File: config.mk
export PLATFORM = ihp-sg13g2
export DESIGN_NAME = id_ex_operand_stage
export DESIGN_NICKNAME = d
export VERILOG_FILES = /design/src/rtl/id_ex_operand_stage.sv
export SDC_FILE = /design/constraint.sdc
export NUM_CORES = 1
export LEC_CHECK = 0
export BUFFER_PORTS_ARGS = -buffer_cell sg13g2_buf_2
export CORE_MARGIN = 17
export CORE_UTILIZATION = 40
export CTS_CLUSTER_SIZE = 5
export DETAILED_ROUTE_END_ITERATION = 10
export GPL_TIMING_DRIVEN = 0
export HOLD_SLACK_MARGIN = 0.1
export PLACE_DENSITY = 0.67
export SYNTH_ARGS = -nofsm -noshare
export SYNTH_HDL_FRONTEND = slang
export SYNTH_SLANG_ARGS = --single-unit
File: constraint.sdc
create_clock -name clk -period 3.3 [get_ports clk]
set_clock_uncertainty 0.15 [all_clocks]
set_input_delay 0 -clock clk [delete_from_list [all_inputs] [get_ports clk]]
set_output_delay 0 -clock clk [all_outputs]
set_load 0.05 [all_outputs]
File: src/rtl/id_ex_operand_stage.sv
// ID/EX pipeline register with execute-stage operand selection.
// Captures decoded fields and resolves EX/MEM and MEM/WB forwarding
// on the captured register indices. Produces the ALU operands and the
// store data, and detects load-use hazards against the decode stage.
module id_ex_operand_stage #(
  parameter int XLEN       = 32,
  parameter int REG_ADDR_W = 5
) (
  input  logic                  clk,
  input  logic                  rst,
  input  logic                  ValidD,
  input  logic [XLEN-1:0]       RD1D,
  input  logic [XLEN-1:0]       RD2D,
  input  logic [XLEN-1:0]       PCD,
  input  logic [XLEN-1:0]       ImmExtD,
  input  logic [REG_ADDR_W-1:0] Rs1D,
  input  logic [REG_ADDR_W-1:0] Rs2D,
  input  logic [REG_ADDR_W-1:0] RdD,
  input  logic [3:0]            ALUControlD,
  input  logic [1:0]            ALUSrcAD,
  input  logic                  ALUSrcBD,
  input  logic [1:0]            ResultSrcD,
  input  logic                  RegWriteD,
  input  logic                  MemWriteD,
  input  logic                  BranchD,
  input  logic                  JumpD,
  input  logic                  FlushE,
  input  logic                  StallE,
  input  logic [REG_ADDR_W-1:0] RdM,
  input  logic                  RegWriteM,
  input  logic [XLEN-1:0]       ALUResultM,
  input  logic [REG_ADDR_W-1:0] RdW,
  input  logic                  RegWriteW,
  input  logic [XLEN-1:0]       ResultW,
  output logic [XLEN-1:0]       SrcAE,
  output logic [XLEN-1:0]       SrcBE,
  output logic [XLEN-1:0]       WriteDataE,
  output logic [3:0]            ALUControlE,
  output logic [XLEN-1:0]       PCE,
  output logic [XLEN-1:0]       ImmExtE,
  output logic [REG_ADDR_W-1:0] RdE,
  output logic [1:0]            ResultSrcE,
  output logic                  RegWriteE,
  output logic                  MemWriteE,
  output logic                  BranchE,
  output logic                  JumpE,
  output logic                  ValidE,
  output logic                  LoadUseStallD
);

  // All-zero value of this struct is the bubble (and the reset state).
  typedef struct packed {
    logic                  valid;
    logic [XLEN-1:0]       rd1;
    logic [XLEN-1:0]       rd2;
    logic [XLEN-1:0]       pc;
    logic [XLEN-1:0]       imm;
    logic [REG_ADDR_W-1:0] rs1;
    logic [REG_ADDR_W-1:0] rs2;
    logic [REG_ADDR_W-1:0] rd;
    logic [3:0]            alu_ctrl;
    logic [1:0]            srca_sel;
    logic                  srcb_sel;
    logic [1:0]            result_src;
    logic                  regwrite;
    logic                  memwrite;
    logic                  branch;
    logic                  jump;
  } ex_fields_t;

  ex_fields_t ex_reg;
  ex_fields_t d_fields;
  logic [XLEN-1:0] rs1_fwd;
  logic [XLEN-1:0] rs2_fwd;

  // Nearest producer wins: MEM before WB, and x0 is never forwarded.
  function automatic logic [XLEN-1:0] fwd(input logic [REG_ADDR_W-1:0] rs,
                                          input logic [XLEN-1:0]       rf_val);
    if (RegWriteM && (RdM != '0) && (RdM == rs))
      return ALUResultM;
    else if (RegWriteW && (RdW != '0) && (RdW == rs))
      return ResultW;
    else
      return rf_val;
  endfunction

  // Pack the decode-stage fields into the EX record layout.
  always_comb begin
    d_fields            = '0;
    d_fields.valid      = ValidD;
    d_fields.rd1        = RD1D;
    d_fields.rd2        = RD2D;
    d_fields.pc         = PCD;
    d_fields.imm        = ImmExtD;
    d_fields.rs1        = Rs1D;
    d_fields.rs2        = Rs2D;
    d_fields.rd         = RdD;
    d_fields.alu_ctrl   = ALUControlD;
    d_fields.srca_sel   = ALUSrcAD;
    d_fields.srcb_sel   = ALUSrcBD;
    d_fields.result_src = ResultSrcD;
    d_fields.regwrite   = RegWriteD;
    d_fields.memwrite   = MemWriteD;
    d_fields.branch     = BranchD;
    d_fields.jump       = JumpD;
  end

  // Load-use detection; conservatively compares rs2 even when unused.
  // Suppressed while EX is flushed or held since no new fetch advances.
  always_comb begin
    LoadUseStallD = ex_reg.valid && ex_reg.regwrite &&
                    (ex_reg.result_src == 2'b01) && (ex_reg.rd != '0) &&
                    ((ex_reg.rd == Rs1D) || (ex_reg.rd == Rs2D)) &&
                    !FlushE && !StallE;
  end

  // EX register: flush beats stall, stall beats load-use bubble.
  always_ff @(posedge clk or posedge rst) begin
    if (rst)
      ex_reg <= '0;
    else if (FlushE)
      ex_reg <= '0;
    else if (!StallE) begin
      if (LoadUseStallD || !ValidD)
        ex_reg <= '0;
      else
        ex_reg <= d_fields;
    end
  end

  // Forwarded operands and ALU source muxes.
  always_comb begin
    rs1_fwd = fwd(ex_reg.rs1, ex_reg.rd1);
    rs2_fwd = fwd(ex_reg.rs2, ex_reg.rd2);
    unique case (ex_reg.srca_sel)
      2'b00:   SrcAE = rs1_fwd;
      2'b01:   SrcAE = ex_reg.pc;
      default: SrcAE = '0;
    endcase
    SrcBE      = ex_reg.srcb_sel ? ex_reg.imm : rs2_fwd;
    WriteDataE = rs2_fwd;
  end

  assign ALUControlE = ex_reg.alu_ctrl;
  assign PCE         = ex_reg.pc;
  assign ImmExtE     = ex_reg.imm;
  assign RdE         = ex_reg.rd;
  assign ResultSrcE  = ex_reg.result_src;
  assign RegWriteE   = ex_reg.regwrite;
  assign MemWriteE   = ex_reg.memwrite;
  assign BranchE     = ex_reg.branch;
  assign JumpE       = ex_reg.jump;
  assign ValidE      = ex_reg.valid;

endmodule

==> summary.md, run 1 <==
| Metric | Value |
|---|---|
| Worst IR Drop VDD | `around 2.3 mV` |
| Synth cell types | `24` |
| Top-area cell type share of the netlist area | `around 44%` |
| Max Fanout on Critical Path | `8` |
| #FFs+latches synth | `157` |
| IO Count | `414` |
| Final Critical Period | `2.54 ns` |
| TAP cells | `0` |
| Synth Net Count | `1557` |
| Syn avg cell area | `13.3 um2` |
| DRT Pass-1 Iters | `5` |
| Pwr Total | `approximately 5.9 mW` |
| Worst-Margin Slew | `0.545 ns` |
| Die ar. | `59100 um2` |
| Post-layout util | `about two thirds` |
| Hold/Removal Path Class | `reg -> reg` |
| Die Width | `approximately 240 um` |
| Failing checks | `max-fanout violations` |
| Register Area | `7690 um2` |
| Post-synthesis sequential area ratio | `43.9%` |
| Post-route DRC violation count | `0` |
| Area of the multi-input gates | `around 7000 um2` |
| Final std cells w/o fill | `2245` |
| WP depth | `9` |
| Initial drt markers | `1169` |
| Final hold viol count | `0` |
| Fin. max-slew vios | `0` |
| RR Endpoint | `ex_reg[22]` |
| Static Leak | `between 1000 and 1500 nW` |
| Number of nets in the layout | `2481` |
| Crit-path max cell delay | `0.48 ns` |
| Vert. Die Dim | `243 um` |
| Critical Path Start | `ex_reg[19]` |
| GRT overflow | `0` |
| Setup bufs post-CTS | `0` |
| Antenna cell count | `0` |
| Bufs on Longest Clock Path | `3` |
| Worst-path clk slew | `0.03 ns` |
| Critical Path End Type | `output pin` |
| Synth warn | `1` |
| Largest net degree at the start of global routing | `17` |
| Wirelength per Cell | `around 33 um` |
| R2R setup slack | `~0.84 ns` |
| Buf/Inv on CP | `4` |
| Crit Path Class | `reg -> out` |
| Slowest CP cell | `nor4_2` |
| Worst hold slack | `approximately 0.13 ns` |
| Filler cells | `1973` |
| Cell family with most CP delay | `simple AND/OR/NAND/NOR gates` |
| Final worst-path cycle share | `~77%` |
| Reg2Reg Depth | `11` |
| Post-DRT Antenna Nets | `0` |
| Via count of the routed design | `13300` |
| Layout cell share with drive strength beyond 1 | `22.2%` |
| CTS H-tree depth | `5` |
| Crit path top cell by count | `buf_2` |
| Mapped Area | `between 15000 and 20000 um2` |
| DP HPWL | `~54000 um` |
| Sink Count | `157` |
| Setup TNS | `0 ns` |
| Hold-fix buffer count after cts | `around 340` |
| Required time of the critical path | `about 3.2 ns` |
| Worst EP arrival | `2.39 ns` |
| Max-fanout violation count | `1` |
| Inst Count DP | `1854` |
| Wirelength, routed | `approximately 74000 um` |
| Max Freq | `0.393 GHz` |
| Area grow syn2layout | `66.7%` |
| CTS Buf Count | `49` |
| CP Capture Point | `SrcBE[4]` |
| Cts repair resizes | `0` |
| Final Setup Violations | `0` |
| Clock latency on the worst-skew pair | `0.37 ns` |
| Slew margin rel. | `between 70% and 80%` |
| CTS tree | `done` |
| Avg Vias per Cell | `about 6` |
| Largest cells by area after synthesis | `dfrbpq_1, o21ai_1, inv_1, nand2_1, buf_1` |
| Status | `finished, violations left` |
| Routability Congestion | `0.599` |
| Crit path launch type | `register` |
| I/O Buffers | `around 410` |
| Antenna violations before repair | `0` |
| Row cnt | `54` |
| Number of global-route vias before repair | `between 10000 and 15000` |
| Unrepaired setup endpoints after global routing | `false` |
| PwrDens | `202 nW/um2` |
| Core Box Area | `42600 um2` |
| Yosys top cell by area | `dfrbpq_1` |
| Largest register FFs | `77` |
| Reg-to-reg startpoint | `ResultSrcE[1]` |
| First-pass GRT wire length | `106000 um` |
| Total Routing Usage GR | `16.1%` |
| Max_cap viols | `0` |
| Cells along the critical path | `xor2_1 -> nor4_2 -> and2_1 -> buf_2 -> buf_4 -> buf_1 -> a21oi_1 -> a221oi_1 -> buf_2` |
| Root buffer cell | `buf_8` |
| Mapped Cells | `1320` |
| Starting density of the core | `41.1%` |
==> worst min path at each step <==
stage                         startpoint              to  slack [ns]  depth (start not counted)
after floorplan           ALUControlD[0]  ALUControlE[0]       -0.04                          2
after global placement          RD1D[27]     ex_reg[151]        0.02                          3
after detailed placement   ResultSrcD[1]   ResultSrcE[1]        0.03                          3
after CTS                         FlushE   ResultSrcE[0]        0.10                          7
after global routing              FlushE       ex_reg[7]        0.14                          7
final                        ex_reg[124]     ex_reg[124]        0.13                          2
==> report_power, final <==
| part | switching, mW | total, mW | internal (mW) |
|---|---|---|---|
| Clock | 0.716 | 2.16 | 1.44 |
| Combinational | 0.566 | 1.03 | 0.462 |
| Sequential | 0.0336 | 2.70 | 2.66 |
==> metrics by stage <==
stage / worst slack [ns] / instance area (um2)
global route: 0.569 / 29200
floorplan: 0.269 / 17500
global placement: -1.01 / 21300
detailed placement: 1.17 / 22100
CTS: 0.727 / 29200
finish: 0.755 / 29200
==> layout make-up <==
cell class	instances	area share (%)
Buffer	177	4.88
Clock buffer	49	5.15
Clock inverter	3	0.0559
Inverter	256	4.77
Multi-Input combinational cell	730	24.0
Sequential cell	157	26.4
Timing Repair Buffer	873	34.8
==> cell usage after synthesis <==
cell type	instances
nand2_1	162
or4_1	3
a22oi_1	33
nand3_1	34
a21o_1	32
a21oi_1	96
buf_1	142
or2_1	3
inv_1	256
dfrbpq_1	157
and2_1	2
xor2_1	20
nor2b_1	3
nor4_2	2
a221oi_1	66
buf_2	26
buf_4	6
xnor2_1	8
nor3_1	35
buf_8	3
nor4_1	3
nand2b_1	33
o21ai_1	159
nor2_1	36
==> layer usage <==
metal / share of wire (%) / routed length (um) / global-route usage (%) / vias to the layer above
Metal4: 7.1 / 5230 / 1.49 / 14
Metal1: - / - / - / 6212
Metal3: 44 / 32700 / 25.2 / 720
Metal5: 0.14 / 102 / 0 / -
Metal2: 48 / 35800 / 39.2 / 6340
==> cell usage in the layout (no fill, tap or decap), drive strengths merged <==
| cell type | instances |
|---|---|
| a21o | 32 |
| or2 | 3 |
| and2 | 2 |
| a22oi | 33 |
| dlygate4sd3 | 339 |
| nand2b | 33 |
| inv | 259 |
| xor2 | 20 |
| nor4 | 5 |
| or4 | 3 |
| xnor2 | 8 |
| buf | 760 |
| nand2 | 162 |
| a221oi | 66 |
| nor3 | 35 |
| o21ai | 159 |
| nor2 | 36 |
| a21oi | 96 |
| nand3 | 34 |
| nor2b | 3 |
| dfrbpq | 157 |
==> tightest hold or removal path, delay by kind of cell, from the launching register on <==
family / cells / cell delay (ns)
DFF: 1 / 0.17
AOI/OAI and AO/OA: 1 / 0.04
and+or+nand+nor: 1 / 0.04
==> cell families (layout without fill, tap and decap cells) <==
kind of cell | Yosys count | in the layout | share of synthesized area, %
buffers and inverters | 433 | 1358 | 16.1
AO/OA/AOI/OAI | 386 | 386 | 23.1
AND/OR/NAND/NOR | 316 | 316 | 14.6
flip-flops | 157 | 157 | 43.9
XOR/XNOR | 28 | 28 | 2.32
Power figures use the tool's default switching activity.
==> run 2, diff against run 1 <==
--- a/config.mk
+++ b/config.mk
@@ -12,7 +12,7 @@
 export DETAILED_ROUTE_END_ITERATION = 10
 export GPL_TIMING_DRIVEN = 0
 export HOLD_SLACK_MARGIN = 0.1
-export PLACE_DENSITY = 0.67
+export PLACE_DENSITY = 0.69
 export SYNTH_ARGS = -nofsm -noshare
 export SYNTH_HDL_FRONTEND = slang
 export SYNTH_SLANG_ARGS = --single-unit
==> constraint.sdc (replaced) <==
create_clock -name clk -period 2.3 [get_ports clk]
set_clock_uncertainty 0.15 [all_clocks]
set_input_delay 0 -clock clk [delete_from_list [all_inputs] [get_ports clk]]
set_output_delay 0 -clock clk [all_outputs]
set_load 0.05 [all_outputs]
==> run 2 against run 1 <==
The run still ends with max-fanout violations unresolved. Critical path depth rose by 1. Hold slack got worse by 0.00090 ns. Count of clock-buffer cells in the layout did not move. Combinational power rose by 46%. Sequential power rose by 43%. Die area did not move. Largest cell class unchanged.
==> summary.md, run 2 (synthesis results as in run 1) <==
| Metric | Value |
|---|---|
| Clock latency on the worst-skew pair | `0.38 ns (was 0.37 ns)` |
| Core Box Area | `42600 um2 (unchanged)` |
| IO Count | `414 (unchanged)` |
| Final Critical Period | `2.25 ns` |
| Static Leak | `1120 nW (was 1130 nW)` |
| Worst-Margin Slew | `0.333 ns (was 0.545 ns)` |
| Hold Startpoint | `ex_reg[155] (was ex_reg[124])` |
| CTS Buf Count | `49 (unchanged)` |
| R2R setup slack | `0.17 ns (was 0.84 ns)` |
| Pwr Total | `8.45 mW (was 5.88 mW)` |
| Worst-path clk slew | `0.03 ns (about the same)` |
| Reg2Reg Depth | `10 (was 11)` |
| Commonest non-fill, non-tap cell in the layout | `buf_2 (unchanged)` |
| CTS tree | `done (unchanged)` |
| Largest register FFs | `77 (unchanged)` |
| Required time of the critical path | `2.15 ns (was 3.15 ns)` |
| Cells along the critical path | `or2_1 -> a221oi_1 -> buf_2 -> buf_2 -> buf_1 -> buf_4 -> nand3_1 -> a221oi_1 -> nand2b_1 -> buf_2 (was xor2_1 -> nor4_2 -> and2_1 -> buf_2 -> buf_4 -> buf_1 -> a21oi_1 -> a221oi_1 -> buf_2)` |
| Root buffer cell | `buf_8 (unchanged)` |
| Post-route DRC violation count | `0 (unchanged)` |
| Sink Count | `157 (unchanged)` |
| WP depth | `10 (was 9)` |
| CTS H-tree depth | `5 (unchanged)` |
| Crit-path max cell delay | `0.21 ns (was 0.48 ns)` |
| Filler cells | `1984 (was 1973)` |
| Antenna violations before repair | `0 (unchanged)` |
| Area grow syn2layout | `67.9% (was 66.7%)` |
| Setup TNS | `0 ns (unchanged)` |
| Fin. max-slew vios | `0 (unchanged)` |
| Status | `finished, violations left (unchanged)` |
| Die ar. | `59100 um2 (unchanged)` |
| Layout cell share with drive strength beyond 1 | `23.2% (was 22.2%)` |
| Routability Congestion | `0.596 (was 0.599)` |
| Slew margin rel. | `86.7% (was 78.2%)` |
| RR Endpoint | `ImmExtE[8] (was ex_reg[22])` |
| First-pass GRT wire length | `107000 um (was 106000 um)` |
| Starting density of the core | `41.1% (unchanged)` |
| Max_cap viols | `0 (unchanged)` |
| Total Routing Usage GR | `16.4% (was 16.1%)` |
| Crit path top cell by count | `buf_2 (unchanged)` |
| Max Freq | `0.445 GHz` |
| PwrDens | `287 nW/um2 (was 202 nW/um2)` |
| Reg-to-reg startpoint | `RdE[4] (was ResultSrcE[1])` |
| Final hold viol count | `0 (unchanged)` |
| Worst hold slack | `0.132 ns (was 0.133 ns)` |
| Critical Path End Type | `output pin (unchanged)` |
| Via count of the routed design | `13500 (was 13300)` |
| DP HPWL | `54400 um (was 53600 um)` |
| CP Capture Point | `SrcAE[4] (was SrcBE[4])` |
| Bufs on Longest Clock Path | `3 (unchanged)` |
| Die Width | `243 um (unchanged)` |
| Failing checks | `max-fanout violations (unchanged)` |
| Final Setup Violations | `0 (unchanged)` |
| Buf/Inv on CP | `5 (was 4)` |
| Avg Vias per Cell | `6.01 (was 5.92)` |
| Crit Path Class | `reg -> out (unchanged)` |
| Largest net degree at the start of global routing | `17 (unchanged)` |
| Inst Count DP | `1854 (unchanged)` |
| Hold/Removal Path Class | `reg -> reg (unchanged)` |
| GRT overflow | `0 (unchanged)` |
| Post-DRT Antenna Nets | `0 (unchanged)` |
| Number of global-route vias before repair | `13200 (about the same)` |
| Most frequent cells in the layout | `buf_2, dlygate4sd3_1, inv_1, buf_1, nand2_1 (was buf_2, dlygate4sd3_1, buf_1, inv_1, nand2_1)` |
| Slowest CP cell | `dfrbpq_1 (was nor4_2)` |
| Wirelength, routed | `75700 um (was 73800 um)` |
| Final worst-path cycle share | `97.7%` |
| Crit path launch type | `register (unchanged)` |
| I/O Buffers | `413 (unchanged)` |
| Cell family with most CP delay | `buffers and inverters (was simple AND/OR/NAND/NOR gates)` |
| Final std cells w/o fill | `2253 (was 2245)` |
| Max Fanout on Critical Path | `8 (unchanged)` |
| TAP cells | `0 (unchanged)` |
| Wirelength per Cell | `33.6 um (was 32.9 um)` |
| Row cnt | `54 (unchanged)` |
| Critical Path Start | `ex_reg[24] (was ex_reg[19])` |
| Worst IR Drop VDD | `11.4 mV (was 2.33 mV)` |
| Number of nets in the layout | `2489 (was 2481)` |
| Max-fanout violation count | `1 (unchanged)` |
| Initial drt markers | `1277 (was 1169)` |
| Vert. Die Dim | `243 um (unchanged)` |
| Antenna cell count | `0 (unchanged)` |
| DRT Pass-1 Iters | `5 (unchanged)` |
| Worst EP arrival | `2.10 ns (was 2.39 ns)` |
| Unrepaired setup endpoints after global routing | `true (was false)` |
run 2: changes by cell type in the layout (fill, tap and decap cells not counted), sizes merged:
cell         previous run  this run
buf                   760       764
dlygate4sd3           339       343
run 2: through the flow:
stage,worst slack [ns],utilization (%),cell area (um2)
4_1_cts,0.0274,68.7,29300
6_report,0.0540,69.0,29400
3_5_place_dp,0.157,51.9,22100
5_1_grt,-0.0185,69.0,29400
3_3_place_gp,-0.158,49.9,21300
2_1_floorplan,0.579,-,17500
run 2: cell type report:
cell class	count	area, um2	share of cell area [%]
plain buffers	177	1430	4.87
clock buffers	49	1500	5.12
clock inverters	3	16.3	0.0556
inverters	256	1400	4.75
multi-input cells	730	7010	23.8
flip-flops and latches	157	7690	26.2
repair buffers	881	10300	35.2
run 2: per-layer routing:
metal	track usage [%]	wire, um	share of wire, %
Metal5	0	142	0.19
Metal2	40.3	36000	48
Metal3	25.2	32800	43
Metal4	1.83	6810	9.0
run 2: repair_timing:
item / in CTS / in global routing
pin swaps: 1 / 2
endpoints found under the setup margin: 52 / 72
endpoints found under the hold margin: 170 / 0
setup buffers: 1 / 3
hold buffers: 343 / 0
gates resized for setup: 6 / 25
run 2: worst min-delay path, cell delays in order, from the launching register on:
cell and delay (ns):
dfrbpq_1 0.17, nand2_1 0.04, o21ai_1 0.04
run 2: worst min path at each step:
stage | cells past startpoint | end
after floorplan | 2 | ALUControlE[0]
after global placement | 3 | JumpE
after detailed placement | 3 | RdE[2]
after CTS | 2 | ex_reg[155]
after global routing | 2 | ex_reg[97]
final | 2 | ex_reg[155]
run 2: report_power, final:
part	total (mW)	internal [mW]	switching, mW
combinational	1.50	0.676	0.821
sequential	3.87	3.82	0.0497
clock	3.08	2.07	1.01
==> run 3, diff against run 2 <==
--- a/config.mk
+++ b/config.mk
@@ -5,6 +5,7 @@
 export SDC_FILE = /design/constraint.sdc
 export NUM_CORES = 1
 export LEC_CHECK = 0
+export ABC_AREA = 1
 export BUFFER_PORTS_ARGS = -buffer_cell sg13g2_buf_2
 export CORE_MARGIN = 17
 export CORE_UTILIZATION = 40
==> run 3 against run 2 <==
The run still ends with max-fanout violations unresolved. Total power shrank 1.4%. Non-clock buffer count grew 14. First-iteration DRC count shrank 6.2%. Register-to-register slack lost 0.096 ns. Clock power is essentially flat. Design area grew 2.1%. Sequential cell count is the same. Count of clock-buffer cells in the layout is the same. Critical path depth grew 2. Synthesized area grew 2.5%. Critical endpoint is now RdE[2].
==> summary.md, run 3 <==
| Metric | Value |
|---|---|
| Status | `finished, violations left (unchanged)` |
| Failing checks | `max-fanout violations (unchanged)` |
| Setup TNS | `0 ns (unchanged)` |
| Antenna cell count | `0 (unchanged)` |
| Synth Net Count | `1635 (was 1557)` |
| IO Count | `414 (unchanged)` |
| Critical Path End Type | `register (was output pin)` |
| Max Freq | `0.449 GHz (was 0.445 GHz)` |
| Vert. Die Dim | `246 um (was 243 um)` |
| Row cnt | `55 (was 54)` |
| Post-synthesis sequential area ratio | `42.9% (was 43.9%)` |
| Required time of the critical path | `2.40 ns (was 2.15 ns)` |
| Largest cells by area after synthesis | `dfrbpq_1, nand2_1, nand3_1, buf_1, nand2_2 (was dfrbpq_1, o21ai_1, inv_1, nand2_1, buf_1)` |
| Layout cell share with drive strength beyond 1 | `23.8% (was 23.2%)` |
| DRT Pass-1 Iters | `5 (unchanged)` |
| Yosys top cell by area | `dfrbpq_1 (unchanged)` |
| CTS H-tree depth | `5 (unchanged)` |
| Most common cell in the netlist | `nand2_1 (was inv_1)` |
| Crit Path Class | `reg -> reg (was reg -> out)` |
| Area grow syn2layout | `67.3% (was 67.9%)` |
| Synth Flop Type | `dfrbpq_1 (unchanged)` |
| Power share of the clock group | `36.7% (was 36.5%)` |
| Wirelength, routed | `75600 um (was 75700 um)` |
| Metal2 wire length | `36100 um (was 36000 um)` |
| Buf/Inv on CP | `5 (unchanged)` |
| Worst-path clk slew | `0.03 ns (about the same)` |
| Filler cells | `2098 (was 1984)` |
| Worst hold slack | `0.143 ns (was 0.132 ns)` |
| WL Metal3 | `32900 um (was 32800 um)` |
| Wirelength per Cell | `32.2 um (was 33.6 um)` |
| Cells along the critical path | `xor2_1 -> nor3_1 -> nand4_1 -> nand2_1 -> nand2_1 -> buf_4 -> buf_2 -> buf_4 -> nand3_1 -> dlygate4sd3_1 -> nand2_1 -> dlygate4sd3_1 (was or2_1 -> a221oi_1 -> buf_2 -> buf_2 -> buf_1 -> buf_4 -> nand3_1 -> a221oi_1 -> nand2b_1 -> buf_2)` |
| Switching Fraction | `21.4% (was 22.3%)` |
| Final Setup Violations | `0 (unchanged)` |
| Starting density of the core | `40.9% (was 41.1%)` |
| Static Leak | `1160 nW (was 1120 nW)` |
| First-pass GRT wire length | `109000 um (was 107000 um)` |
| Pint | `6.54 mW (was 6.56 mW)` |
| Total Routing Usage GR | `16.0% (was 16.4%)` |
| Worst EP arrival | `2.33 ns (was 2.10 ns)` |
| Number of global-route vias before repair | `13600 (was 13200)` |
| Slowest CP cell | `dlygate4sd3_1 (was dfrbpq_1)` |
| Commonest non-fill, non-tap cell in the layout | `nand2_1 (was buf_2)` |
| Die Width | `246 um (was 243 um)` |
| Post-DRT Antenna Nets | `0 (unchanged)` |
| I/O Buffers | `413 (unchanged)` |
| Initial drt markers | `1198 (was 1277)` |
| Largest register FFs | `77 (unchanged)` |
| Hold Startpoint | `ex_reg[135] (was ex_reg[155])` |
| Root buffer cell | `buf_8 (unchanged)` |
| DP HPWL | `53700 um (was 54400 um)` |
| Final worst-path cycle share | `96.8% (was 97.7%)` |
| Mapped Cells | `1398 (was 1320)` |
| Crit path launch type | `register (unchanged)` |
| Max-fanout violation count | `1 (unchanged)` |
| Top-area cell type share of the netlist area | `42.9% (was 43.9%)` |
| Sink Count | `157 (unchanged)` |
| Slew margin rel. | `81.9% (was 86.7%)` |
| Avg Vias per Cell | `5.85 (was 6.01)` |
| Antenna violations before repair | `0 (unchanged)` |
| Worst IR Drop VDD | `14.0 mV (was 11.4 mV)` |
| Clock latency on the worst-skew pair | `0.37 ns (was 0.38 ns)` |
| Number of nets in the layout | `2581 (was 2489)` |
| Fin. max-slew vios | `0 (unchanged)` |
| Core Box Area | `43900 um2 (was 42600 um2)` |
| P_sw | `1.78 mW (was 1.88 mW)` |
| CTS tree | `done (unchanged)` |
| Bufs on Longest Clock Path | `3 (unchanged)` |
| Final Critical Period | `2.23 ns (was 2.25 ns)` |
| Worst-Margin Slew | `0.454 ns (was 0.333 ns)` |
| Max_cap viols | `0 (unchanged)` |
| Largest net degree at the start of global routing | `17 (unchanged)` |
| Sequential share of power | `46.6% (was 45.8%)` |
| Most frequent cells in the layout | `nand2_1, buf_2, dlygate4sd3_1, nand3_1, buf_1 (was buf_2, dlygate4sd3_1, inv_1, buf_1, nand2_1)` |
| Reg-to-reg startpoint | `RdE[1] (was RdE[4])` |
| Cell family with most CP delay | `buffers and inverters (unchanged)` |
| GRT overflow | `0 (unchanged)` |
| Hold/Removal Path Class | `reg -> reg (unchanged)` |
| Crit path top cell by count | `nand2_1 (was buf_2)` |
| Post-route DRC violation count | `0 (unchanged)` |
| TAP cells | `0 (unchanged)` |
| Top cells by count, synth | `nand2_1, nand3_1, dfrbpq_1 (was inv_1, nand2_1, o21ai_1)` |
| Syn avg cell area | `12.8 um2 (was 13.3 um2)` |
| PwrDens | `277 nW/um2 (was 287 nW/um2)` |
| Metal4 wire len | `6540 um (was 6810 um)` |
| Mapped Area | `17900 um2 (was 17500 um2)` |
| Routability Congestion | `0.603 (was 0.596)` |
| CTS Buf Count | `49 (unchanged)` |
| #FFs+latches synth | `157 (unchanged)` |
| Max Fanout on Critical Path | `8 (unchanged)` |
| Die ar. | `60400 um2 (was 59100 um2)` |
| Critical Path Start | `RdE[1] (was ex_reg[24])` |
| Crit-path max cell delay | `0.39 ns (was 0.21 ns)` |
| Final hold viol count | `0 (unchanged)` |
| Via count of the routed design | `13700 (was 13500)` |
| Synth warn | `1 (unchanged)` |
| Combinational share of power | `16.7% (was 17.7%)` |
| Synth cell types | `25 (was 24)` |
==> run 3: area by class of cell <==
cell class,count,area [um2],area share [%]
sequential,157,7700,25.6
timing repair buffer,895,10500,35.1
multi-input combinational,1018,8470,28.2
buffer,177,1540,5.14
inverter,46,258,0.858
clock inverter,3,16.3,0.0544
clock buffer,49,1500,5.01
==> run 3: worst register-to-register path: stages, from the launching register on <==
cell and delay, ns:
dfrbpq_2 0.23, xor2_1 0.12, nor3_1 0.12, nand4_1 0.14, nand2_1 0.08, nand2_1 0.06, buf_4 0.12, buf_2 0.10
buf_4 0.10, nand3_1 0.04, dlygate4sd3_1 0.39, nand2_1 0.07, dlygate4sd3_1 0.39
==> run 3: worst paths after layout <==
kind	end	slack, ns	cells past startpoint
worst max-delay path	RdE[2]	0.07	12
worst min-delay path	ex_reg[135]	0.14	2
worst max register to register	RdE[2]	0.07	12
worst min register to register	ex_reg[135]	0.14	2
max in group asynchronous	ex_reg[116]	0.49	8
min in group asynchronous	ex_reg[139]	0.48	5
==> run 3: kinds of logic (layout without fill, tap and decap cells) <==
kind of cell | after synthesis | after routing | synth area share, %
compound gates | 36 | 36 | 1.86
simple gates | 954 | 954 | 43.0
flops | 157 | 157 | 42.9
xor+xnor | 28 | 28 | 2.26
buf+inv | 223 | 1170 | 10.0
==> run 3: per-stage QoR <==
stage / cells / area [um2] / setup WS [ns] / utilization [%] / power [mW]
6_report: 2345 / 30000 / 0.0741 / 68.4 / 8.33
5_1_grt: 2345 / 30000 / -0.0382 / 68.4 / 8.53
4_1_cts: 2342 / 29900 / 0.0446 / 68.2 / 8.26
3_5_place_dp: 1931 / 22600 / 0.260 / 51.4 / 4.89
3_3_place_gp: 1811 / 21700 / -0.142 / 49.4 / 4.86
2_1_floorplan: 1398 / 17900 / 0.579 / - / 4.45
==> run 3: repair_timing <==
| item | 4_1_cts | 5_1_grt |
|---|---|---|
| endpoints found under the setup margin | 0 | 72 |
| hold buffers | 359 | 0 |
| resized for setup | 0 | 13 |
| setup buffers | 0 | 4 |
| hold endpoints to repair | 159 | 0 |
==> run 3: per-layer routing <==
metal	vias up	track usage [%]	part of all wire, %
Metal5	-	0	0.11
Metal4	8	1.60	8.7
Metal3	828	24.8	44
Metal2	6450	39.5	48
Metal1	6435	-	-
==> run 3: power by group through the flow <==
stage / combinational [mW] / clock [mW] / sequential, mW
after floorplan: 0.553 / 0 / 3.90
after global placement: 0.940 / 0 / 3.92
after detailed placement: 0.991 / 0 / 3.90
after CTS: 1.34 / 3.04 / 3.87
after global routing: 1.47 / 3.18 / 3.88
final: 1.39 / 3.06 / 3.88
